**src/rtl/pf_vf_mux_pkg.sv**
```systemverilog
// pf_vf_mux_pkg
// PF/VF routing table entry, wildcard and PCIe SS header offsets.
package pf_vf_mux_pkg;

  localparam int PF_W   = 3;
  localparam int VF_W   = 11;
  localparam int PORT_W = 8;

  localparam int HDR_PF_LSB = 160;
  localparam int HDR_VF_LSB = 163;
  localparam int HDR_VA_BIT = 174;

  localparam logic [PF_W-1:0] PF_ANY = '1;
  localparam logic [VF_W-1:0] VF_ANY = '1;

  typedef struct packed {
    logic [PF_W-1:0]   pf;
    logic [VF_W-1:0]   vf;
    logic              vf_active;
    logic [PORT_W-1:0] pfvf_port;
  } t_pfvf_rtable_entry;

  localparam t_pfvf_rtable_entry RT_PF0 =
    '{pf: 3'd0, vf: VF_ANY, vf_active: 1'b0, pfvf_port: 8'd0};
  localparam t_pfvf_rtable_entry RT_PF1 =
    '{pf: 3'd1, vf: VF_ANY, vf_active: 1'b0, pfvf_port: 8'd1};
  localparam t_pfvf_rtable_entry RT_ANY_PF =
    '{pf: PF_ANY, vf: VF_ANY, vf_active: 1'b0, pfvf_port: 8'd0};
  localparam t_pfvf_rtable_entry RT_ANY_VF =
    '{pf: PF_ANY, vf: VF_ANY, vf_active: 1'b1, pfvf_port: 8'd0};

  localparam int DEFAULT_RTABLE_N = 4;
  localparam t_pfvf_rtable_entry [DEFAULT_RTABLE_N-1:0]
    DEFAULT_RTABLE = {RT_ANY_VF, RT_ANY_PF, RT_PF1, RT_PF0};

  function automatic logic entry_hit(
    input t_pfvf_rtable_entry e,
    input logic [PF_W-1:0]    pf,
    input logic [VF_W-1:0]    vf,
    input logic               va
  );
    return ((e.pf == PF_ANY) || (e.pf == pf)) &&
           ((e.vf == VF_ANY) || (e.vf == vf)) &&
           (e.vf_active == va);
  endfunction

endpackage

```
**src/rtl/pfvf_rtable_match.sv**
```systemverilog
// pfvf_rtable_match
// Table match and priority select: one-hot of the lowest matching entry.
module pfvf_rtable_match
  import pf_vf_mux_pkg::*;
#(
  parameter int N = DEFAULT_RTABLE_N,
  parameter t_pfvf_rtable_entry [N-1:0] TABLE = DEFAULT_RTABLE
) (
  input  logic [PF_W-1:0] pf_i,
  input  logic [VF_W-1:0] vf_i,
  input  logic            va_i,
  output logic [N-1:0]    first_o
);

  logic taken;

  // Walk from entry 0 upward; the first hit masks all later ones.
  always_comb begin
    taken   = 1'b0;
    first_o = '0;
    for (int i = 0; i < N; i++) begin
      if (!taken && entry_hit(TABLE[i], pf_i, vf_i, va_i)) begin
        first_o[i] = 1'b1;
        taken      = 1'b1;
      end
    end
  end

endmodule

```
**src/rtl/pfvf_route_lookup.sv**
```systemverilog
// pfvf_route_lookup
// Two-stage elastic AXI-S stage tagging each TLP with its PF/VF MUX port.
module pfvf_route_lookup
  import pf_vf_mux_pkg::*;
#(
  parameter int NUM_PORT = 2,
  parameter int NUM_RTABLE_ENTRIES = NUM_PORT + 2,
  parameter t_pfvf_rtable_entry [NUM_RTABLE_ENTRIES-1:0]
    PFVF_ROUTING_TABLE = DEFAULT_RTABLE,
  parameter int DATA_W = 512,
  localparam int NID_WIDTH = (NUM_PORT > 1) ? $clog2(NUM_PORT) : 1
) (
  input  logic                 clk,
  input  logic                 rst_n,
  input  logic                 rx_tvalid,
  output logic                 rx_tready,
  input  logic [DATA_W-1:0]    rx_tdata,
  input  logic [DATA_W/8-1:0]  rx_tkeep,
  input  logic                 rx_tlast,
  output logic                 tx_tvalid,
  input  logic                 tx_tready,
  output logic [DATA_W-1:0]    tx_tdata,
  output logic [DATA_W/8-1:0]  tx_tkeep,
  output logic                 tx_tlast,
  output logic [NID_WIDTH-1:0] tx_port_id,
  output logic                 tx_miss,
  output logic [15:0]          miss_cnt
);

  localparam int NE = NUM_RTABLE_ENTRIES;

  logic                 rx_fire;
  logic                 s1_ready;
  logic                 s2_ready;
  logic                 s2_load;
  logic                 tx_fire;
  logic                 in_pkt_q;
  logic                 in_pkt_d;
  logic [NE-1:0]        first_hit;

  logic                 s1_valid_q;
  logic                 s1_sop_q;
  logic                 s1_last_q;
  logic [DATA_W-1:0]    s1_data_q;
  logic [DATA_W/8-1:0]  s1_keep_q;
  logic [NE-1:0]        s1_hit_q;

  logic [PORT_W-1:0]    enc_port;
  logic                 enc_miss;

  logic                 tx_valid_q;
  logic                 tx_sop_q;
  logic                 tx_last_q;
  logic                 tx_miss_q;
  logic [DATA_W-1:0]    tx_data_q;
  logic [DATA_W/8-1:0]  tx_keep_q;
  logic [NID_WIDTH-1:0] tx_port_q;
  logic [15:0]          miss_cnt_q;
  logic [15:0]          miss_cnt_d;

  assign s2_ready  = !tx_valid_q || tx_tready;
  assign s1_ready  = !s1_valid_q || s2_ready;
  assign rx_tready = rst_n && s1_ready;
  assign rx_fire   = rx_tvalid && rx_tready;
  assign s2_load   = s1_valid_q && s2_ready;
  assign tx_fire   = tx_valid_q && tx_tready;

  pfvf_rtable_match #(
    .N     (NE),
    .TABLE (PFVF_ROUTING_TABLE)
  ) u_match (
    .pf_i    (rx_tdata[HDR_PF_LSB +: PF_W]),
    .vf_i    (rx_tdata[HDR_VF_LSB +: VF_W]),
    .va_i    (rx_tdata[HDR_VA_BIT]),
    .first_o (first_hit)
  );

  // Packet tracking: the next accepted beat after tlast is a SOP.
  always_comb begin
    in_pkt_d = in_pkt_q;
    if (rx_fire) in_pkt_d = !rx_tlast;
  end

  // Stage 1: capture beat, SOP flag and first-hit vector.
  always_ff @(posedge clk) begin
    if (!rst_n) begin
      s1_valid_q <= 1'b0;
      in_pkt_q   <= 1'b0;
    end else begin
      in_pkt_q <= in_pkt_d;
      if (s1_ready) s1_valid_q <= rx_tvalid;
      if (rx_fire) begin
        s1_data_q <= rx_tdata;
        s1_keep_q <= rx_tkeep;
        s1_last_q <= rx_tlast;
        s1_sop_q  <= !in_pkt_q;
        s1_hit_q  <= first_hit;
      end
    end
  end

  // One-hot to port ID; no hit means port 0 and a miss.
  always_comb begin
    enc_port = '0;
    for (int i = 0; i < NE; i++) begin
      if (s1_hit_q[i]) enc_port |= PFVF_ROUTING_TABLE[i].pfvf_port;
    end
    enc_miss = ~|s1_hit_q;
  end

  // Stage 2: route only changes when a SOP beat is loaded.
  always_ff @(posedge clk) begin
    if (!rst_n) begin
      tx_valid_q <= 1'b0;
      tx_sop_q   <= 1'b0;
      tx_port_q  <= '0;
      tx_miss_q  <= 1'b0;
    end else begin
      if (s2_ready) tx_valid_q <= s1_valid_q;
      if (s2_load) begin
        tx_data_q <= s1_data_q;
        tx_keep_q <= s1_keep_q;
        tx_last_q <= s1_last_q;
        tx_sop_q  <= s1_sop_q;
        if (s1_sop_q) begin
          tx_port_q <= enc_port[NID_WIDTH-1:0];
          tx_miss_q <= enc_miss;
        end
      end
    end
  end

  // Count missed packets as their SOP beat leaves, saturating.
  always_comb begin
    miss_cnt_d = miss_cnt_q;
    if (tx_fire && tx_sop_q && tx_miss_q && (miss_cnt_q != 16'hFFFF))
      miss_cnt_d = miss_cnt_q + 16'd1;
  end

  // Miss counter register.
  always_ff @(posedge clk) begin
    if (!rst_n) miss_cnt_q <= '0;
    else        miss_cnt_q <= miss_cnt_d;
  end

  // A table port past NUM_PORT would silently alias after truncation.
  a_port_range : assert property (@(posedge clk) disable iff (!rst_n)
    (s2_load && s1_sop_q && !enc_miss) |-> (int'(enc_port) < NUM_PORT));

  assign tx_tvalid  = tx_valid_q;
  assign tx_tdata   = tx_data_q;
  assign tx_tkeep   = tx_keep_q;
  assign tx_tlast   = tx_last_q;
  assign tx_port_id = tx_port_q;
  assign tx_miss    = tx_miss_q;
  assign miss_cnt   = miss_cnt_q;

endmodule

```
**config.mk**
```make
export PLATFORM = ihp-sg13g2
export DESIGN_NAME = pfvf_route_lookup
export DESIGN_NICKNAME = d
export VERILOG_FILES = /design/src/rtl/pf_vf_mux_pkg.sv /design/src/rtl/pfvf_rtable_match.sv /design/src/rtl/pfvf_route_lookup.sv
export SDC_FILE = /design/constraint.sdc
export NUM_CORES = 1
export LEC_CHECK = 0
export ABC_AREA = 1
export BUFFER_PORTS_ARGS = -buffer_cell sg13g2_buf_2
export CAP_MARGIN = 20
export CORE_MARGIN = 20
export CORE_UTILIZATION = 50
export CTS_CLUSTER_SIZE = 5
export DETAILED_ROUTE_END_ITERATION = 6
export GPL_TIMING_DRIVEN = 1
export PLACE_DENSITY = 0.77
export SLEW_MARGIN = 20
export SYNTH_ARGS = -nofsm -noshare
export SYNTH_HDL_FRONTEND = slang
export SYNTH_SLANG_ARGS = --single-unit
```
**constraint.sdc**
```tcl
create_clock -name clk -period 1.8 [get_ports clk]
set_input_delay 0.45 -clock clk [delete_from_list [all_inputs] [get_ports clk]]
set_output_delay 0.45 -clock clk [all_outputs]
set_load 0.005 [all_outputs]
```
== Yosys cells after proc, flatten, opt, wreduce, memory -nomap -nowiden ==
Index checks and enable logic that the tools add are counted.

* Bits in registers: 1181
* Bits of input ports: 581
* Output and inout bits: 597
* Logic and storage cells: 53

* Add/sub/neg operators: 1
* Equality and inequality tests: 2
* Multiplexer cells: 7
* Bitwise gates (word level): 1
* Reduce and logical (&&, ||, !) cells: 27

{| class="wikitable"
|+ Operators by type and width
! cell !! number
|-
| 16-bit by 1-bit adder with 16-bit output (second input constant) || 1
|-
| 16-bit != test (second input constant) || 1
|-
| 1-bit logical AND || 12
|-
| 1-bit logical NOT || 8
|-
| 1-bit two-way mux || 7
|-
| 2-bit AND reduction || 3
|-
| 4-bit OR reduction || 1
|-
| 1-bit by 3-bit equality test with 1-bit output (first input constant) || 1
|-
| 3-bit logical NOT || 1
|-
| 1-bit logical OR || 2
|-
| 1-bit NOT || 1
|}

== Logic depth before layout (Yosys ltp) ==
Gate-level depths: netlist (run 1).

* Word-level depth: 12
* Mapped depth: 13
* Mapped depth without buffers: 11

== Cells and area by module ==
A second synthesis (run 1) with hierarchy kept.

* Cell total of the unflattened synthesis: 4396
* Area, all modules: 83072.3 µm²

{| class="wikitable"
|+ By module, submodules not included
! module !! times used !! cells an instance !! area an instance (µm²) !! seq. area each (µm²)
|-
| pfvf_route_lookup || 1 || 4385 || 82974.3 || 57855.8
|-
| pfvf_rtable_match || 1 || 11 || 98.0 || 0.0
|}

== Worst setup path before layout (run 1) ==
No wires, ideal clock.

* Path type: in2reg
* Start: input tx_tready
* End: register s1_data_q[504]
* Setup time: 0.122 ns
* Arrival time: 1.471 ns
* Data required time: 1.678 ns
* Path slack: 0.208 ns
* Stages on the path: 9
* Buffers on the path: 4
* Cell sequence: nand2b_1 > nor2_1 > nor2_1 > nand2_1 > buf_1 > buf_1 > buf_1 > buf_1 > mux2_1

* Cells in the longest elaborated chain, start to end: 5

{| class="wikitable"
|+ Ends and longest elaborated chain
! item !! line !! source
|-
| start, declared || pfvf_route_lookup.sv:21 || <nowiki>input logic tx_tready,</nowiki>
|-
| 1-bit logical OR || pfvf_route_lookup.sv:61 || <nowiki>assign s2_ready = !tx_valid_q || tx_tready;</nowiki>
|-
| 1-bit logical OR || pfvf_route_lookup.sv:62 || <nowiki>assign s1_ready = !s1_valid_q || s2_ready;</nowiki>
|-
| 1-bit logical AND || pfvf_route_lookup.sv:63 || <nowiki>assign rx_tready = rst_n && s1_ready;</nowiki>
|-
| via rx_tready || pfvf_route_lookup.sv:16 || <nowiki>output logic rx_tready,</nowiki>
|-
| 1-bit logical AND || pfvf_route_lookup.sv:64 || <nowiki>assign rx_fire = rx_tvalid && rx_tready;</nowiki>
|-
| 2-bit AND reduction (no source line) || - ||
|-
| end signal, assigned || pfvf_route_lookup.sv:93 || <nowiki>s1_data_q <= rx_tdata;</nowiki>
|-
| end, declared || pfvf_route_lookup.sv:44 || <nowiki>logic [DATA_W-1:0] s1_data_q;</nowiki>
|}

The timed path passes the listed nets, and every way through them passes these cells.
A chain may end at the register's enable or synchronous reset.

== Final worst setup path (run 1) ==
* Start: register miss_cnt_q[0], in the netlist miss_cnt[0]
* End: register miss_cnt_q[2], in the netlist miss_cnt[2]

* Cells in the longest elaborated chain, start to end: 2
* Elaborated cells between the ends (all ways): 3
* Classes of those cells: add/sub (1); eq/ne (1); reduce/logical (1)

{| class="wikitable"
|+ Ends and longest elaborated chain
! item !! line !! source
|-
| start, declared || pfvf_route_lookup.sv:58 || <nowiki>logic [15:0] miss_cnt_q;</nowiki>
|-
| start signal, assigned || pfvf_route_lookup.sv:143 || <nowiki>else miss_cnt_q <= miss_cnt_d;</nowiki>
|-
| parallel branches: the longest is 2 deep, another holds 16-bit by 1-bit adder with 16-bit output || - ||
|}

Parallel ways; which one is timed is not known.

==> impl_metrics.tcl, run 1 <==
set metrics [dict create \
    timing_worst_slew_pin_value_ps 227 \
    worst-setup-path-type "register to register" \
    cts_buffers 317 \
    seqPwrFrac 0.486 \
    diodes 0 \
    gp_congestion 0.655 \
    coreArea_um2 163000 \
    switching_share 0.185 \
    hold_class "input port to register" \
    cts.root.buffer_cell "buf_16" \
    areaGrowthSynthToFinish_pct 45.4 \
    rsz0062_at_grt "no" \
    synthSimpleGateAreaFrac 0.102 \
    slew_headroom 0.909 \
    cts_tree "done" \
    drv_fanout 1 \
    crit_fanout 6 \
    post-route-period-util 0.892 \
    fp.dieH_um 447 \
    final_common_cell "buf_2" \
    io_pins 1178 \
    wl_metal3_um 88400 \
    htreeDepth 6 \
    synthesis.area_um2 82800 \
    grt_max_degree 17 \
    ctsHoldBuffers 0 \
    drt-initial-drc-count 2820 \
    clk_pin_slew_ps 20 \
    finalClockSkew_ps 11.8 \
    drc 0 \
    cp.required_ps 2080 \
    initial_core_util 0.508 \
    intPower_mw 71.1 \
    synthMuxAreaShare 0.0178 \
    synth-seq-area-share 0.698 \
    crit_path_start_kind "register" \
    tap-cell-count 0 \
    drive_gt1_frac 0.235 \
    cts_sinks 1180 \
    grt_pass1_wl_um 316000 \
    max_stage_delay_ps 240 \
    yosysWarningCount 1 \
    switching_power_mw 16.2 \
    peakVddDrop_mv 40.4 \
    yosysTopAreaCell "dfrbpq_1" \
    dr.pass1.iters 6 \
    synthDominantCellAreaShare 0.698 \
    yosys_most_used_dff "dfrbpq_1" \
    drv_cap 0 \
    wl_per_cell_um 30.8 \
    wirelength_um 223000 \
    cts_buffer_depth 4 \
    p_per_area_nw_per_um2 725 \
    vias 38500 \
    period_needed_ps 1600 \
    std_cell_rows 106 \
    status "finished with violations" \
    dp_hpwl_um 171000 \
    clk_latency_ps 420 \
    grt_use_total 0.139 \
    crit_path_top_delay_cell "dfrbpq_1" \
    mostFrequentLayoutCells "1258 x buf_2, 1180 x dfrbpq_1, 1180 x tiehi" \
    instances_no_fill 7258 \
    cp_top_family "simple AND/OR/NAND/NOR gates" \
    ant_nets 0 \
    syn_avg_cell_area_um2 19.1 \
    ys_ff_latch 1180 \
    dp_slack_ps -24.0 \
    worstSetupEndpointType "register" \
    cp_num_buf_inv 1 \
    setup_ws_ps 195 \
    synth_cells 4332 \
    pwr-share-comb 0.086 \
    synth_comb_area_leader "compound AO/OA/AOI/OAI gates" \
    placed_cells_incl_taps 6918 \
    via_per_inst 5.31 \
    grt_pass1_vias 37800 \
    drt-metal2-wl_um 122000 \
    fp.dieW_um 447 \
    metal4WireLength_um 12500 \
    violations "fanout limit" \
    highest_layer "Metal5" \
    hold_slack_ps 210 \
    antenna_found_initial 1 \
    power.share.clock 0.428 \
    arrival_ps 1890 \
    synth_xor_area_frac 0.000877 \
    die_area_um2 200000 \
    final_hold_viol_count 0 \
    overflow 0 \
    max_freq_mhz 623 \
    synth_cell_type_count 23 \
    p_leak_nw 3810 \
    finalSetupViolations 0 \
    path_cells "nand2_2, nor3_2, nand4_1, nor3_2, nand3_1, nor3_2, nand3_1, buf_1, nand2_2, nand2_2, a21oi_2" \
    synth_compound_area_frac 0.121 \
    netlist_top_cells_area "dfrbpq_1 70%, a21oi_1 6.0%, o21ai_1 6.0%, nand2_1 4.9%, nor2_1 4.8%" \
    slew_violations 0 \
    portBuffers 1177 \
    fin_nets 7821 \
]
## tightest hold or removal path, cell delays in order
cell     delay (ps)
buf_2            50
nor2_1           30
a21oi_1          30
## layer usage
layer   global-route usage  vias to the layer above
Metal1                   -                    19500
Metal2               0.367                    17700
Metal3               0.200                     1382
Metal4             0.00665                       20
Metal5                   0                        -
## cell usage after synthesis, types with 3 or more instances
master,instances
dfrbpq_1,1180
inv_1,558
nand2_1,558
a21oi_1,548
nor2_1,546
o21ai_1,546
buf_1,254
mux2_1,81
nand3_1,14
nand2_2,9
a21oi_2,6
nor3_1,5
xnor2_1,5
nand2b_1,3
nand4_1,3
nor2b_1,3
nor3_2,3
## stage by stage
step | instance area (um^2) | utilization | TNS [ps] | total power, mW
6_report | 120000 | 0.739 | 0 | 87.3
3_5_place_dp | 105000 | 0.645 | -103 | 49.8
2_1_floorplan | 91300 | - | 0 | 44.8
4_1_cts | 120000 | 0.739 | 0 | 87.3
3_3_place_gp | 105000 | 0.645 | 0 | 49.4
5_1_grt | 120000 | 0.739 | 0 | 89.4
## kinds of logic after synthesis
group	count (synthesis)
AO/OA/AOI/OAI	1100
XOR/XNOR	5
buffers and inverters	817
flip-flops	1180
multiplexers	81
other	1
AND/OR/NAND/NOR	1148
## what timing repair did
item,in CTS,in global routing
endpoints found under the setup margin,0,11
setup buffers,0,3
hold endpoints to repair,0,0
gates resized for setup,0,0
## sequential cells by signal, indices dropped and copies added, names as in the netlist, 3 cells and up
name	flops
s1_data_q	512
tx_tdata	512
s1_keep_q	64
tx_tkeep	64
miss_cnt	16
s1_hit_q	3
## cell type report
cell class,instances,area [um^2]
clock buffer,337,15300
fill,6284,42500
inverter,558,3040
multi-input combinational,2334,20000
sequential,1180,57800
tie,1180,8560
timing repair buffer,1669,15700
## worst paths after layout
check / endpoint / slack, ps / cells after the start / startpoint
worst max register to register: miss_cnt[2] / 200 / 11 / miss_cnt[0]
worst min-delay path: s1_data_q[187] / 210 / 3 / rx_tdata[187]
worst max-delay path: miss_cnt[2] / 200 / 11 / miss_cnt[0]
worst min register to register: tx_tdata[369] / 280 / 2 / tx_tdata[369]
## power by group through the flow
stage | Sequential [mW] | Combinational, mW | Clock (mW)
2_1_floorplan | 41.9 | 2.83 | 0
3_3_place_gp | 42.5 | 6.97 | 0
3_5_place_dp | 42.6 | 7.23 | 0
4_1_cts | 42.4 | 7.46 | 37.4
5_1_grt | 42.7 | 8.25 | 38.5
6_report | 42.4 | 7.52 | 37.3
No activity file was read; power rests on OpenSTA's default activity.
==> inputs of run 2 (changes only) <==
--- a/config.mk
+++ b/config.mk
@@ -7,13 +7,13 @@
 export LEC_CHECK = 0
 export ABC_AREA = 1
 export BUFFER_PORTS_ARGS = -buffer_cell sg13g2_buf_2
-export CAP_MARGIN = 20
+export CAP_MARGIN = 10
 export CORE_MARGIN = 20
-export CORE_UTILIZATION = 50
+export CORE_UTILIZATION = 53
 export CTS_CLUSTER_SIZE = 5
 export DETAILED_ROUTE_END_ITERATION = 6
 export GPL_TIMING_DRIVEN = 1
-export PLACE_DENSITY = 0.77
+export PLACE_DENSITY = 0.81
 export SLEW_MARGIN = 20
 export SYNTH_ARGS = -nofsm -noshare
 export SYNTH_HDL_FRONTEND = slang
==> impl_metrics.tcl, run 2 (same netlist as run 1, synthesis figures left out) <==
set metrics [dict create \
    violations "fanout limit" \
    cts_buffer_depth 4 \
    io_pins 1178 \
    coreArea_um2 154000 \
    areaGrowthSynthToFinish_pct 44.4 \
    final_common_cell "buf_2" \
    vias 40700 \
    max_stage_delay_ps 190 \
    grt_pass1_vias 39600 \
    r2r-start "tx_tvalid" \
    reg2reg_depth 13 \
    fp.dieH_um 435 \
    slew_headroom 0.897 \
    switching_power_mw 16.7 \
    final_hold_viol_count 0 \
    mostFrequentLayoutCells "1243 x buf_2, 1180 x tiehi, 1178 x dfrbpq_1" \
    crit_path_start_kind "register" \
    crit_fanout 8 \
    gp_congestion 0.644 \
    busiest_layer "Metal2" \
    rsz0062_at_grt "yes" \
    post-route-period-util 0.925 \
    crit_start "tx_tvalid" \
    hold_depth 3 \
    slew_violations 0 \
    fp.dieW_um 435 \
    drc 0 \
    finalClockSkew_ps 28.3 \
    worstSetupEndpointType "register" \
    min_from "rx_tdata[76]" \
    max_freq_mhz 600 \
    htreeDepth 6 \
    worst-setup-path-type "register to register" \
    cts_sinks 1180 \
    arrival_ps 1940 \
    drive_gt1_frac 0.228 \
    status "finished with violations" \
    drv_fanout 1 \
    wl_per_cell_um 33.0 \
    antenna_found_initial 0 \
    path_cells "nand2b_1, nor2_1, nor2_1, nand2_1, buf_8, buf_8, buf_8, buf_1, buf_2, buf_2, buf_2, nor2_1, a21oi_1" \
    p_leak_nw 3350 \
    placed_cells_incl_taps 6904 \
    ant_nets 0 \
    grtUsagemetal4 0.0265 \
    via_per_inst 5.62 \
    overflow 0 \
    clk_latency_ps 430 \
    crit_path_top_delay_cell "dfrbpq_1" \
    timing_worst_slew_pin_value_ps 259 \
    seqPwrFrac 0.485 \
    power.share.clock 0.429 \
    tap-cell-count 0 \
    initial_core_util 0.538 \
    cts_tree "done" \
    hold_class "input port to register" \
    grt_use_total 0.157 \
    std_cell_rows 103 \
    n_fill_cell 5220 \
    switching_share 0.190 \
    instances_no_fill 7249 \
    ctsHoldBuffers 0 \
    pwr-share-comb 0.086 \
    cp.required_ps 2080 \
    clk_pin_slew_ps 20 \
    grt_max_degree 17 \
    wirelength_um 239000 \
    use_metal2 0.404 \
    grt_pass1_wl_um 337000 \
    cts.root.buffer_cell "buf_16" \
    dp_hpwl_um 172000 \
    dp_slack_ps -294 \
    peakVddDrop_mv 16.9 \
    setup_ws_ps 134 \
    intPower_mw 71.0 \
    p_per_area_nw_per_um2 733 \
    diodes 0 \
    fin_nets 7812 \
    use_metal3 0.217 \
    cts_buffers 317 \
    drt-initial-drc-count 3209 \
    dr.pass1.iters 5 \
    period_needed_ps 1670 \
    drv_cap 0 \
    die_area_um2 189000 \
    finalSetupViolations 0 \
    portBuffers 1177 \
]
[run 2: changes by cell type in the layout (fill, tap and decap cells not counted), moves of 4 or more]
cell	change
buf_1	+47
buf_8	-35
buf_2	-15
buf_16	-4
[run 2: final timing paths]
path / end / slack, ps
max: s1_data_q[437] / 130
min: s1_data_q[76] / 200
min reg2reg: tx_tdata[74] / 280
max reg2reg: s1_data_q[437] / 130
[run 2: power by group through the flow]
stage	logic [mW]	clock network, mW	registers, mW
floorplan	2.83	0	41.9
global placement	6.83	0	42.4
detailed placement	7.13	0	42.6
CTS	7.51	37.6	42.5
global route	8.32	38.7	42.7
finish	7.58	37.6	42.5
[run 2: critical path: cells and delay by family, from the launching register on]
| kind | cells | cell delay (ps) |
|---|---|---|
| flip-flops | 1 | 190 |
| AO/OA/AOI/OAI | 1 | 70 |
| AND/OR/NAND/NOR | 5 | 480 |
| buffers and inverters | 7 | 800 |
[run 2: repair_timing]
item                                    in CTS  in global routing
endpoints found under the setup margin       0                 23
setup buffers                                0                  8
gates resized for setup                      0                  7
[run 2: metrics by stage]
stage / power, mW / TNS, ps / area [um^2] / hold slack, ps / util
after global placement: 49.3 / 0 / 104000 / 276 / 0.677
after floorplan: 44.8 / 0 / 91300 / 260 / -
after global routing: 89.7 / -3.24 / 120000 / 37.6 / 0.777
after detailed placement: 49.7 / -4740 / 104000 / 280 / 0.678
after CTS: 87.5 / 0 / 120000 / 106 / 0.777
final: 87.7 / 0 / 120000 / 204 / 0.777
[run 2: area by class of cell]
| class | instances | area (um^2) | area share |
|---|---|---|---|
| flip-flops and latches | 1180 | 57800 | 0.483 |
| multi-input cells | 2334 | 20000 | 0.167 |
| clock buffers | 337 | 15300 | 0.128 |
| repair buffers | 1660 | 14900 | 0.124 |
| tie cells | 1180 | 8560 | 0.0716 |
| inverters | 558 | 3040 | 0.0254 |
[run 2: metal layers]
metal	share of wire	wire (um)
Metal5	0.0046	1090
Metal4	0.092	22100
Metal3	0.39	92000
Metal2	0.52	124000
==> inputs of run 3 (changes only) <==
--- a/config.mk
+++ b/config.mk
@@ -9,11 +9,10 @@
 export BUFFER_PORTS_ARGS = -buffer_cell sg13g2_buf_2
 export CAP_MARGIN = 10
 export CORE_MARGIN = 20
-export CORE_UTILIZATION = 53
+export CORE_UTILIZATION = 35
 export CTS_CLUSTER_SIZE = 5
 export DETAILED_ROUTE_END_ITERATION = 6
 export GPL_TIMING_DRIVEN = 1
-export PLACE_DENSITY = 0.81
 export SLEW_MARGIN = 20
 export SYNTH_ARGS = -nofsm -noshare
 export SYNTH_HDL_FRONTEND = slang
==> impl_metrics.tcl, run 3 (same netlist as run 1, synthesis figures left out) <==
set metrics [dict create \
    fin_total_pwr_mw 87.1 \
    worstSetupEndpointType "register" \
    slew_violations 0 \
    instances_no_fill 7277 \
    portBuffers 1177 \
    setup_ws_ps 126 \
    areaGrowthSynthToFinish_pct 45.4 \
    coreArea_um2 233000 \
    io_pins 1178 \
    fin_nets 7839 \
    grt_pass1_wl_um 305000 \
    overflow 0 \
    ant_nets 0 \
    via_per_inst 4.90 \
    cts_tree "done" \
    cp.required_ps 2120 \
    final_hold_viol_count 0 \
    cts_buffers 317 \
    status "finished with violations" \
    violations "fanout limit" \
    htreeDepth 6 \
    clk_pin_slew_ps 20 \
    hold_class "input port to register" \
    max_freq_mhz 597 \
    die_area_um2 277000 \
    slew_headroom 0.906 \
    fp.dieH_um 526 \
    placed_cells_incl_taps 6932 \
    initial_core_util 0.355 \
    grt_pass1_vias 37500 \
    rsz0062_at_grt "yes" \
    crit_path_start_kind "register" \
    finalSetupViolations 0 \
    dr.pass1.iters 5 \
    post-route-period-util 0.930 \
    grt_use_total 0.0979 \
    period_needed_ps 1670 \
    dp_hpwl_um 177000 \
    ctsHoldBuffers 0 \
    arrival_ps 1990 \
    wl_per_cell_um 29.7 \
    p_leak_nw 8030 \
    wirelength_um 216000 \
    vias 35700 \
    antenna_found_initial 4 \
    std_cell_rows 127 \
    dp_slack_ps -181 \
    timing_worst_slew_pin_value_ps 236 \
    final.setup.tns_ps 0 \
    fin_util 0.516 \
    drv_fanout 1 \
    tap-cell-count 0 \
    cts_buffer_depth 4 \
    gp_congestion 0.660 \
    drc 0 \
    worst-setup-path-type "register to register" \
    cts_sinks 1180 \
    drt-initial-drc-count 1609 \
    drive_gt1_frac 0.236 \
    peakVddDrop_mv 12.8 \
    mostFrequentLayoutCells "1276 x buf_2, 1180 x tiehi, 1178 x dfrbpq_1" \
    fp.dieW_um 526 \
    finalClockSkew_ps 13.9 \
    crit_fanout 5 \
    p_per_area_nw_per_um2 724 \
    drv_cap 0 \
    cts.root.buffer_cell "buf_16" \
    final_common_cell "buf_2" \
    grt_max_degree 17 \
    clk_latency_ps 440 \
]
run 3: cell types whose count changed in the layout (fill, tap and decap cells not counted), sizes merged:
cell / before / now
buf: 1997 / 2024
antennanp: 0 / 1
run 3: worst max-delay path: stages (launching register included):
cell	delay, ps
dfrbpq_2	200
nand2_2	70
nor3_2	120
nand4_1	200
nor3_2	140
nand3_1	140
nor3_2	150
nand3_1	150
buf_4	120
buf_2	90
nand3_1	50
nand2_1	50
nor2_1	60
run 3: what timing repair did:
item	in CTS	in global routing
setup buffers	0	7
endpoints found under the hold margin	0	0
endpoints found under the setup margin	0	13
resized for setup	0	4
run 3: final timing paths:
path / from / to / slack, ps / cells after the start
setup / recovery: miss_cnt[0] / miss_cnt[6] / 130 / 12
hold / removal: rx_tdata[279] / s1_data_q[279] / 190 / 3
setup reg to reg: miss_cnt[0] / miss_cnt[6] / 130 / 12
hold reg to reg: tx_port_id / tx_port_id / 280 / 2
run 3: final cells by class:
class                           instances  area [um^2]
Antenna cell                            1         5.44
Sequential cell                      1180        57800
Multi-Input combinational cell       2334        20000
Clock buffer                          337        15300
Timing Repair Buffer                 1687        15600
Inverter                              558         3040
Tie cell                             1180         8560
Fill cell                           12700       113000
run 3: per-layer routing:
layer | GRT usage | wire length, um
Metal3 | 0.175 | 106000
Metal4 | 0.00151 | 3790
Metal5 | 0.000218 | 327
Metal2 | 0.218 | 106000
run 3: metrics by stage:
stage / area, um^2 / hold WS, ps
2_1_floorplan: 91300 / 260
3_3_place_gp: 105000 / 276
3_5_place_dp: 105000 / 280
4_1_cts: 120000 / 28.7
5_1_grt: 120000 / 15.4
6_report: 120000 / 187
run 3: power breakdown:
| group | total [mW] | switching, mW | internal (mW) |
|---|---|---|---|
| clock | 37.4 | 10.3 | 27.1 |
| combinational | 7.52 | 4.24 | 3.28 |
| sequential | 42.2 | 1.51 | 40.7 |
| total | 87.1 | 16.0 | 71.1 |
